<file path="config.mk">
export PLATFORM = ihp-sg13g2
export DESIGN_NAME = pwm_capture
export DESIGN_NICKNAME = d
export VERILOG_FILES = /design/src/rtl/pwm_capture.sv
export SDC_FILE = /design/constraint.sdc
export NUM_CORES = 1
export LEC_CHECK = 0
export BUFFER_PORTS_ARGS = -buffer_cell sg13g2_buf_1
export CORE_MARGIN = 20
export CORE_UTILIZATION = 52
export DETAILED_ROUTE_END_ITERATION = 10
export PLACE_DENSITY = 0.78
export SYNTH_ARGS = -nofsm -noshare
export SYNTH_HDL_FRONTEND = slang
export SYNTH_SLANG_ARGS = --single-unit
</file>
<file path="constraint.sdc">
create_clock -name PCLK -period 1.4 [get_ports PCLK]
set_input_delay 0.21 -clock PCLK [delete_from_list [all_inputs] [get_ports PCLK]]
set_output_delay 0.21 -clock PCLK [all_outputs]
set_load 0.02 [all_outputs]
</file>
<file path="src/rtl/pwm_capture.sv">
// pwm_capture: single-channel PWM input capture.
//
// Measures the period (rising edge to rising edge) and high time of an
// asynchronous PWM input in prescaled PCLK ticks. The first rising edge after
// enable, reset or an overflow only arms the block; each later rising edge
// publishes the measurement of the period that just ended.
//
// Ports:
//   PCLK        system clock, all logic on its rising edge
//   PRESETN     synchronous active-low reset
//   PWM_IN      external PWM, asynchronous to PCLK
//   cap_enable  1 = measure, 0 = idle (results and cap_ovf hold)
//   prescale    one tick every prescale+1 PCLK cycles
//   ovf_clr     clears cap_ovf (a simultaneous overflow wins)
//   period_cap  last captured period in ticks
//   high_cap    last captured high time in ticks
//   cap_valid   one-cycle strobe when period_cap/high_cap update
//   cap_ovf     sticky flag: a measurement ran past the counter range
//   pwm_level   synchronized PWM_IN level
module pwm_capture #(
    parameter int APB_DWIDTH = 8
) (
    input  logic                  PCLK,
    input  logic                  PRESETN,
    input  logic                  PWM_IN,
    input  logic                  cap_enable,
    input  logic [APB_DWIDTH-1:0] prescale,
    input  logic                  ovf_clr,
    output logic [APB_DWIDTH-1:0] period_cap,
    output logic [APB_DWIDTH-1:0] high_cap,
    output logic                  cap_valid,
    output logic                  cap_ovf,
    output logic                  pwm_level
);

    typedef enum logic [1:0] {
        IDLE      = 2'd0,
        WAIT_RISE = 2'd1,
        MEAS_HIGH = 2'd2,
        MEAS_LOW  = 2'd3
    } state_t;

    state_t                  state;
    logic                    pwm_p0;    // first synchronizer flop
    logic                    pwm_p1;    // second synchronizer flop
    logic                    pwm_p2;    // previous synchronized level
    logic [APB_DWIDTH-1:0]   pre;
    logic [APB_DWIDTH-1:0]   cnt;
    logic [APB_DWIDTH-1:0]   high_lat;
    logic [APB_DWIDTH-1:0]   cnt_next;
    logic [APB_DWIDTH-1:0]   pre_next;
    logic                    tick;
    logic                    rise;
    logic                    fall;
    logic                    ovf_hit;

    // The counter saturates by aborting: a tick arriving while it is already
    // all-ones would wrap, so the measurement is abandoned instead.
    function automatic logic cnt_would_wrap(input logic [APB_DWIDTH-1:0] c,
                                            input logic                  t);
        return (&c) & t;
    endfunction

    always_comb begin
        tick     = (pre == prescale);
        cnt_next = cnt + {{(APB_DWIDTH-1){1'b0}}, tick};
        pre_next = tick ? '0 : pre + 1'b1;
        rise     = pwm_p1 & ~pwm_p2;
        fall     = ~pwm_p1 & pwm_p2;
        ovf_hit  = cnt_would_wrap(cnt, tick);
    end

    assign pwm_level = pwm_p1;

    always_ff @(posedge PCLK) begin
        if (!PRESETN) begin
            pwm_p0     <= 1'b0;
            pwm_p1     <= 1'b0;
            pwm_p2     <= 1'b0;
            pre        <= '0;
            cnt        <= '0;
            high_lat   <= '0;
            period_cap <= '0;
            high_cap   <= '0;
            cap_valid  <= 1'b0;
            cap_ovf    <= 1'b0;
            state      <= IDLE;
        end else begin
            // Stage p0 -> p1 -> p2: two-flop synchronizer plus edge-detect delay
            pwm_p0 <= PWM_IN;
            pwm_p1 <= pwm_p0;
            pwm_p2 <= pwm_p1;

            cap_valid <= 1'b0;
            // Clear first so that an overflow set below in the same cycle wins.
            if (ovf_clr) begin
                cap_ovf <= 1'b0;
            end

            if (!cap_enable) begin
                pre   <= '0;
                cnt   <= '0;
                state <= IDLE;
            end else begin
                case (state)
                    IDLE: begin
                        pre   <= '0;
                        cnt   <= '0;
                        state <= WAIT_RISE;
                    end
                    WAIT_RISE: begin
                        if (rise) begin
                            pre   <= '0;
                            cnt   <= '0;
                            state <= MEAS_HIGH;
                        end
                    end
                    MEAS_HIGH: begin
                        if (ovf_hit) begin
                            cap_ovf <= 1'b1;
                            state   <= WAIT_RISE;
                        end else begin
                            pre <= pre_next;
                            cnt <= cnt_next;
                            // The count keeps running through the low phase,
                            // so the period is taken from the same counter.
                            if (fall) begin
                                high_lat <= cnt_next;
                                state    <= MEAS_LOW;
                            end
                        end
                    end
                    MEAS_LOW: begin
                        if (ovf_hit) begin
                            cap_ovf <= 1'b1;
                            state   <= WAIT_RISE;
                        end else if (rise) begin
                            period_cap <= cnt_next;
                            high_cap   <= high_lat;
                            cap_valid  <= 1'b1;
                            pre        <= '0;
                            cnt        <= '0;
                            state      <= MEAS_HIGH;
                        end else begin
                            pre <= pre_next;
                            cnt <= cnt_next;
                        end
                    end
                    default: begin
                        state <= IDLE;
                    end
                endcase
            end
        end
    end

endmodule

</file>
==> impl_metrics.csv, run 1 <==
group,metric,value,unit
critical_path,worst-setup-path-type,"flop to flop",
route,wire_per_inst,20.33,µm
status,status,"finished, final reports clean",
layout,fillers,402,
route,drc_errors,0,
floorplan,die_area,17150,µm²
floorplan,ios,32,
sta,hold_violations,0,
sta,slew_headroom,0.8866,
sta,slew_viol_final,0,
sta,max_freq,747.9,MHz
clocking,path_clk_slew,0.05,ns
sta,whs,0.1266,ns
floorplan,design.core.area,7887,µm²
power,p_leak,186.0,nW
clocking,cts_tree,"built",
sta,tightest_slew,0.2843,ns
place,numPortBuffers,31,
layout,instances_no_fill,359,
global_route,grt_pass1_wl,11910,µm
global_route,overflow,0,
critical_path,crit_path_max_fanout,6,
clocking,numCtsBuffers,9,
clocking,clock-sinks,47,
sta,worst_clock_skew,0.005856,ns
floorplan,nWellTaps,0,
synth,syn_avg_cell_area,17.86,µm²
critical_path,worstSetupEndpointType,"flop",
global_route,grt_antenna_before_repair,0,
route,vias,1950,
sta,fin_crit,1.337,ns
clocking,cts.hold.buffers_added,0,
place,dp.cells,347,
clocking,cts_root_buffer,"buf_4",
critical_path,crit_arrival,1.42,ns
layout,drive_gt1_frac,0.08914,
synth,synth_area_leader_cell,"dfrbpq_1",
floorplan,placementRows,23,
critical_path,worstPathRequired,1.49,ns
layout,fin_area,5260,µm²
synth,ys_types,26,
worst_hold_path,holdCritPathClass,"input port to flop",
sta,setup_viol,0,
synth,ys_seq_area_frac,0.5350,
layout,regArea,2306,µm²
route,initialDrtViolationCount,136,
floorplan,dieHeight,131.0,µm
sta,min_period_over_period,0.9551,
layout,multi_input_area,1883,µm²
clocking,cts.path.max_buffers,2,
route,viasPerCell,5.432,
sta,drv_fanout,0,
power,powerDensity,456.5,nW/µm²
power,power.total,2.401,mW
synth,yosysWarnings,1,
layout,fin_nets,373,
route,ant_nets,0,
synth,synthTopCellsByArea,"dfrbpq_1 (54%), mux2_1 (6.7%), and2_1 (5.9%)",
sta,setup-tns-final,0,ns
route,drt_first_pass_iters,4,
synth,syn-cell-area,4304,µm²
synth,synth_top_area_frac,0.5350,
layout,area_delta_synth_final,22.22,%
place,hpwlAfterDp,5975,µm
run,maxCapViolCount,0,
route,wl,7300,µm
power,peakVddDrop,3.588,mV
global_route,grt_pass1_vias,2004,
global_route,grt_max_degree,9,
place,place_area,5086,µm²
clocking,cts_max_level,3,
layout,antenna_cells,0,
critical_path,crit_path_start_kind,"flop",
synth,ys_ff_latch,47,
clocking,clk_latency,0.23,ns
floorplan,start_util,0.5457,
floorplan,die_x,131.0,µm
synth,syn-instance-count,241,
global_route,track_usage,0.06140,
place,globalplace.congestion,0.4758,
==> layout by cell type, fill, tap and decap left out, types with 4 or more instances in the layout <==
master,synthesis,routed
xnor2_1,7,7
tiehi,1,47
buf_2,0,11
nand3_1,11,11
nand2_1,17,17
buf_4,3,12
inv_1,8,9
nor2_1,10,9
a21oi_1,27,27
nand4_1,4,4
mux2_1,16,16
xor2_1,9,9
dfrbpq_1,47,45
and2_1,28,27
o21ai_1,19,19
buf_1,5,56
nand2b_1,4,4
nor2b_1,4,4
==> critical path, cell delays in order, from the launching register on <==
cell and delay, ns:
dfrbpq_1 0.22, nand3_1 0.17, nor4_1 0.26, nand3_1 0.19, a21oi_1 0.09, buf_2 0.13, nand2_1 0.07, o21ai_1 0.05
==> flip-flops by register name, indices dropped and copies added, names as in the netlist <==
| name | count |
|---|---|
| pre | 8 |
| cap_ovf | 1 |
| high_lat | 8 |
| high_cap | 8 |
| pwm_p0 | 1 |
| cnt | 8 |
| period_cap | 8 |
| pwm_p2 | 1 |
| pwm_level | 1 |
| cap_valid | 1 |
| state | 2 |
==> cell families (layout without fill, tap and decap cells) <==
kind of cell	after synthesis	count (layout)	share of synthesized area
and+or+nand+nor	95	95	0.2053
AOI/OAI and AO/OA	50	50	0.1079
DFF	47	47	0.5350
xor gates and xnor gates	16	16	0.05396
muxes	16	16	0.06745
buffers and inverters	16	88	0.02867
other	1	47	0.001686
==> per-stage QoR <==
stage          utilization  worst slack, ns
6_report            0.6669          0.06287
5_1_grt             0.6669         -0.02407
4_1_cts             0.6621          0.03260
3_5_place_dp        0.6448        -0.006531
3_3_place_gp        0.6448          0.03953
2_1_floorplan            -          0.04581
==> routing by layer <==
layer | global-route usage | vias up | wire length, µm
Metal5 | 0 | - | 0
Metal2 | 0.1624 | 851 | 4048
Metal4 | 0 | 0 | 215
Metal3 | 0.09228 | 42 | 3036
Metal1 | - | 1057 | -
==> worst paths after layout <==
path           from   endpoint  slack [ns]  cells past startpoint
max reg2reg  cnt[5]     cnt[5]        0.06                      7
min          PWM_IN     pwm_p0        0.13                      2
min reg2reg  pwm_p0  pwm_level        0.27                      1
max          cnt[5]     cnt[5]        0.06                      7
==> where the power goes <==
group	switching (mW)	internal (mW)	total, mW
Combinational	0.0465	0.0220	0.0686
Clock	0.276	0.238	0.514
Sequential	0.00267	1.82	1.82
Total	0.325	2.08	2.40
==> cells in the mapped netlist (all sizes together) <==
master / count
dfrbpq: 47
and2: 28
a21oi: 27
o21ai: 19
nand2: 17
mux2: 16
nand3: 11
nor2: 10
xor2: 9
buf: 8
inv: 8
xnor2: 7
nor4: 5
nand2b: 4
nand4: 4
nor2b: 4
nor3: 4
nand3b: 3
or2: 3
a21o: 2
a22oi: 2
and3: 2
tiehi: 1
==> final cells by class <==
cell class	count	share of cell area
Sequential cell	47	0.4384
Inverter	8	0.008279
Clock inverter	1	0.001035
Tie cell	47	0.06485
Clock buffer	9	0.02484
Timing Repair Buffer	70	0.1045
Multi-Input combinational cell	177	0.3581
==> what timing repair did <==
item	CTS	global route
gates resized for setup	0	9
setup endpoints to repair	0	30
setup buffers	0	2
(Power assumes the default switching activity.)
==> run 2: changes to the inputs <==
ABC_AREA = 1   (was unset)
BUFFER_PORTS_ARGS = -buffer_cell sg13g2_buf_2   (was -buffer_cell sg13g2_buf_1)
CORE_UTILIZATION = 53   (was 52)
==> run 2 against run 1 <==
Effect of this change: core utilization grew 5.2 points; combinational power grew 35%; the flow now finishes with violations (negative setup slack); sequential power barely moved; hold slack better by 0.00074 ns; clock-buffer cell count is 3 higher; clock power increased by 8.6%; die area rose by 4.8%; highest routed layer unchanged; wire length is 12% higher; cell area is 16% higher; worst setup slack worse by 0.43 ns.
==> impl_metrics.csv, run 2 <==
group,metric,value,unit
status,status,"finished, violations left",
status,violations,"negative setup slack",
synth,ys_types,26,
sta,hold_violations,0,
floorplan,die_x,134.1,µm
layout,fin_nets,480,
critical_path,crit_slowest_cell,"dfrbpq_2",
route,initialDrtViolationCount,149,
global_route,overflow,0,
sta,min_period_over_period,1.261,
critical_path,worstSetupEndpointType,"flop",
synth,synth_comb_area_leader,"simple AND/OR/NAND/NOR gates",
sta,whs,0.1273,ns
synth,synth_compound_gate_area_share,0.04834,
critical_path,worstPathRequired,1.50,ns
route,wire_per_inst,17.46,µm
global_route,track_usage,0.06728,
sta,grt_setup_unrepaired,"yes",
critical_path,r2r_end,"pre[2]",
critical_path,cp_top_family,"simple AND/OR/NAND/NOR gates",
floorplan,die_area,17980,µm²
layout,final_cell_mix,"buf_1 (59), nand2_1 (58), inv_1 (48)",
synth,synthTopCellsByArea,"dfrbpq_1 (49%), nand2_1 (12%), nand3_1 (6.4%)",
synth,syn-instance-count,322,
route,wl,8187,µm
clocking,clock-sinks,47,
synth,synth.most_common_cell,"nand2_1",
critical_path,r2r_slack,-0.37,ns
clocking,cts_root_buffer,"buf_4",
route,drt_first_pass_iters,4,
worst_hold_path,hold-path-cell-count,3,
synth,ys_ff_latch,47,
place,hpwlAfterDp,6024,µm
floorplan,ios,32,
synth,ys_seq_area_frac,0.4907,
critical_path,cpMostUsedCell,"nand3_1",
synth,synth_mux_area_frac,0,
critical_path,worst-path-buf-inv,2,
sta,setup_viol,44,
synth,synth-xor-area-share,0.05568,
power,power.total,2.468,mW
critical_path,path_cells,"xnor2_1 > nand2_2 > nor2_2 > nand3_1 > nor3_2 > nand3_1 > nor2b_2 > nand3_1 > nor2_2 > inv_2 > nand2_2 > buf_2 > nand2_1 > a21oi_2",
power,powerDensity,404.5,nW/µm²
clocking,numCtsBuffers,9,
critical_path,crit_path_start_kind,"flop",
place,place_area,5588,µm²
floorplan,start_util,0.5526,
sta,fin_ws,-0.3656,ns
critical_path,slowest_delay,0.20,ns
critical_path,crit_path_max_fanout,5,
sta,worst_clock_skew,0.006847,ns
clocking,cts.path.max_buffers,2,
global_route,grt_antenna_before_repair,0,
layout,antenna_cells,0,
synth,synth_top_area_frac,0.4907,
synth,syn_avg_cell_area,14.57,µm²
layout,fin_area,6102,µm²
worst_hold_path,hold_end,"pwm_p0",
route,drc_errors,0,
clocking,clk_latency,0.23,ns
sta,max_freq,566.4,MHz
sta,drv_fanout,0,
sta,fin_crit,1.766,ns
synth,synthFlopType,"dfrbpq_1",
clocking,cts_max_level,3,
worst_hold_path,holdCritPathClass,"input port to flop",
synth,syn-cell-area,4692,µm²
layout,drive_gt1_frac,0.2473,
layout,mostFrequentLayoutCell,"buf_1",
place,globalplace.congestion,0.4745,
floorplan,design.core.area,8491,µm²
floorplan,dieHeight,134.1,µm
critical_path,r2r_start,"pre[0]",
layout,area_delta_synth_final,30.05,%
run,maxCapViolCount,0,
route,ant_nets,0,
route,vias,2302,
clocking,cts_tree,"built",
critical_path,rr_worst_depth,14,
synth,yosysWarnings,1,
synth,synth_area_leader_cell,"dfrbpq_1",
global_route,grt_pass1_vias,2295,
floorplan,nWellTaps,0,
route,viasPerCell,4.908,
floorplan,placementRows,24,
synth,synth-simple-area-share,0.3171,
sta,slew_viol_final,0,
power,peakVddDrop,9.308,mV
sta,tightest_slew,0.2750,ns
sta,slew_headroom,0.8903,
global_route,grt_pass1_wl,13320,µm
critical_path,crit_arrival,1.87,ns
place,numPortBuffers,31,
critical_path,worst-setup-path-type,"flop to flop",
synth,synth_common_cells,"nand2_1 (78), dfrbpq_1 (47), inv_1 (47)",
power,p_leak,179.7,nW
global_route,grt_max_degree,9,
worst_hold_path,hp-start,"PWM_IN",
clocking,path_clk_slew,0.04,ns
## run 2: changes by cell type after synthesis, sizes merged, moves of 6 or more
cell | before | now
nand3 | 11 | 33
and2 | 28 | 1
xor2 | 9 | 3
o21ai | 19 | 3
a21oi | 27 | 16
nor2b | 4 | 29
mux2 | 16 | 0
inv | 8 | 48
nand2 | 17 | 90
xnor2 | 7 | 15
## run 2: timing repair
item                                    in CTS  in global routing
pin swaps                                   10                 13
setup buffers                               34                  6
resized for setup                           16                  9
hold buffers                                 0                  0
endpoints found under the setup margin      44                 44
## run 2: worst max-delay path by stage
stage	start	to	slack [ns]	cells after the start
after floorplan	prescale[1]	cnt[3]	-0.21	14
after global placement	prescale[2]	high_cap[1]	-0.29	14
after detailed placement	prescale[0]	high_cap[4]	-0.38	14
after CTS	pre[5]	pre[2]	-0.22	14
after global routing	pre[0]	pre[0]	-0.49	14
final	pre[0]	pre[2]	-0.37	14
## run 2: layout make-up
cell class,instances,area [µm²]
fill,423,2390
sequential,47,2312
multi-input combinational,213,2083
timing repair buffer,101,945.3
tie,47,341.1
inverter,48,263.1
clock buffer,12,152.4
clock inverter,1,5.443
## run 2: worst reg2reg max path, stage by stage, from the launching register on
cell and delay (ns):
dfrbpq_2 0.20, xnor2_1 0.12, nand2_2 0.08, nor2_2 0.09
nand3_1 0.15, nor3_2 0.13, nand3_1 0.16, nor2b_2 0.09
nand3_1 0.18, nor2_2 0.10, inv_2 0.05, nand2_2 0.07
buf_2 0.11, nand2_1 0.06, a21oi_2 0.06
## run 2: power breakdown
| group | internal (mW) | switching, mW |
|---|---|---|
| registers | 1.82 | 0.00209 |
| logic | 0.0344 | 0.0580 |
| clock network | 0.263 | 0.295 |
## run 2: metal layers
layer	vias up	routed length, µm	GRT usage
Metal1	1265	-	-
Metal2	976	4927	0.2019
Metal3	61	2900	0.08201
Metal4	0	360	0.001598
Metal5	-	0	0
## run 2: stage by stage
stage          TNS, ns  setup WS [ns]  utilization  cells
3_3_place_gp    -9.590        -0.2879       0.6581    426
4_1_cts         -7.547        -0.2152       0.7126    467
6_report        -14.30        -0.3656       0.7186    469
2_1_floorplan   -7.064        -0.2111            -    368
3_5_place_dp    -13.09        -0.3779       0.6581    426
5_1_grt         -19.79        -0.4897       0.7186    469
## run 2: cells by family after synthesis
group	count (synthesis)
other cells	1
flops	47
buf+inv	61
xor+xnor	18
simple gates	176
compound gates	19
==> run 3: changes to the inputs <==
SKIP_LAST_GASP = 1   (was unset)
==> run 3 against run 2 <==
Effect of this change: the flow still finishes with violations (negative setup slack); combinational power about the same; wire length grew 0.23%; final cell count unchanged; maximum frequency increased by 1.3%; non-clock buffer count is the same; clock power hardly changed; first-iteration DRC count increased by 23%; via count fell by 1.0%; register-to-register slack better by 0.02 ns.
==> impl_metrics.csv, run 3 (synthesized netlist as in run 2, its figures left out) <==
group,metric,value,unit
clocking,cts_root_buffer,"buf_4",
sta,grt_setup_unrepaired,"yes",
floorplan,die_area,17980,µm²
layout,instances_no_fill,469,
clocking,cts_tree,"built",
clocking,numCtsBuffers,9,
sta,drv_fanout,0,
place,numPortBuffers,31,
critical_path,worstSetupEndpointType,"flop",
route,viasPerCell,4.857,
sta,max_freq,573.6,MHz
route,drc_errors,0,
clocking,cts.hold.buffers_added,0,
layout,antenna_cells,0,
route,initialDrtViolationCount,184,
layout,fin_area,6105,µm²
sta,fin_ws,-0.3433,ns
power,power_frac_comb,0.037,
route,drt_first_pass_iters,4,
global_route,grt_pass1_wl,13320,µm
status,violations,"negative setup slack",
power,netSwitchingFraction,0.1444,
floorplan,start_util,0.5526,
global_route,track_usage,0.06728,
critical_path,crit_path_start_kind,"flop",
critical_path,worstPathRequired,1.50,ns
place,globalplace.congestion,0.4745,
global_route,grt_pass1_vias,2295,
sta,min_period_over_period,1.245,
route,vias,2278,
floorplan,nWellTaps,0,
clocking,clock-sinks,47,
route,ant_nets,0,
sta,slew_viol_final,0,
power,p_leak,179.8,nW
global_route,grt_max_degree,9,
clocking,cts.path.max_buffers,2,
floorplan,dieHeight,134.1,µm
critical_path,worst-setup-path-type,"flop to flop",
place,pre_cts_slack,-0.3779,ns
power,peakVddDrop,9.170,mV
floorplan,die_x,134.1,µm
critical_path,crit_arrival,1.85,ns
route,wire_per_inst,17.50,µm
sta,whs,0.1291,ns
status,status,"finished, violations left",
place,dp.cells,426,
global_route,grt_antenna_before_repair,0,
sta,setup_viol,44,
power,switching_power,0.3565,mW
sta,worst_clock_skew,0.006686,ns
floorplan,design.core.area,8491,µm²
run,maxCapViolCount,0,
power,powerDensity,404.4,nW/µm²
worst_hold_path,holdCritPathClass,"input port to flop",
layout,mostFrequentLayoutCell,"buf_1",
clocking,clk_latency,0.23,ns
floorplan,ios,32,
power,power_frac_seq,0.736,
sta,fin_crit,1.743,ns
clocking,path_clk_slew,0.04,ns
clocking,cts_max_level,3,
sta,hold_violations,0,
critical_path,crit_path_max_fanout,5,
power,internal-power,2.112,mW
layout,drive_gt1_frac,0.2495,
global_route,overflow,0,
place,place_area,5588,µm²
power,power_frac_clock,0.227,
layout,final_cell_mix,"buf_1 (59), nand2_1 (58), inv_1 (48)",
layout,area_delta_synth_final,30.12,%
floorplan,placementRows,24,
place,hpwlAfterDp,6024,µm
layout,fin_nets,480,
route,wl,8206,µm
sta,slew_headroom,0.8933,
sta,tightest_slew,0.2677,ns
[run 3: power by group through the flow]
stage	Sequential, mW	Clock (mW)	Combinational (mW)
floorplan	1.84	0	0.0508
detailed placement	1.84	0	0.0833
global placement	1.84	0	0.0816
CTS	1.82	0.580	0.0883
finish	1.82	0.559	0.0924
global route	1.81	0.633	0.103
[run 3: worst paths after layout]
path | cells after the start | endpoint | startpoint | slack [ns]
worst max-delay path | 14 | pre[2] | pre[0] | -0.34
worst min-delay path | 3 | pwm_p0 | PWM_IN | 0.13
worst max register to register | 14 | pre[2] | pre[0] | -0.34
worst min register to register | 2 | pwm_level | pwm_p0 | 0.26
[run 3: routing by layer]
metal	wire [µm]	GRT usage	part of all wire	vias up
Metal5	0	0	0	-
Metal4	436	0.001598	0.053	0
Metal3	2882	0.08201	0.35	54
Metal2	4887	0.2019	0.60	959
Metal1	-	-	-	1265
[run 3: final cells by class]
cell class	instances	area, µm²
clock buffer	12	152.4
tie	47	341.1
clock inverter	1	5.443
multi-input combinational	213	2087
timing repair buffer	101	945.3
fill	422	2386
inverter	48	263.1
sequential	47	2312
[run 3: repair_timing]
item	in CTS	in global routing
cloned	0	0
setup buffers	34	6
resized for setup	15	11
pin swaps	10	13
endpoints found under the setup margin	44	44
[run 3: through the flow]
| step | util | setup TNS, ns | power (mW) |
|---|---|---|---|
| after floorplan | - | -7.064 | 1.893 |
| after global placement | 0.6581 | -9.590 | 1.924 |
| after detailed placement | 0.6581 | -13.09 | 1.926 |
| after CTS | 0.7122 | -7.563 | 2.485 |
| after global routing | 0.7190 | -18.98 | 2.550 |
| final | 0.7190 | -13.35 | 2.469 |
[run 3: worst max-delay path, stage by stage, from the launching register on]
cell,delay [ns]
dfrbpq_2,0.20
xnor2_1,0.12
nand2_2,0.08
nor2_2,0.08
nand3_1,0.13
nor3_2,0.13
nand3_1,0.16
nor2b_2,0.09
nand3_1,0.18
nor2_2,0.10
inv_2,0.04
nand2_2,0.07
buf_2,0.11
nand2_1,0.06
a21oi_2,0.06
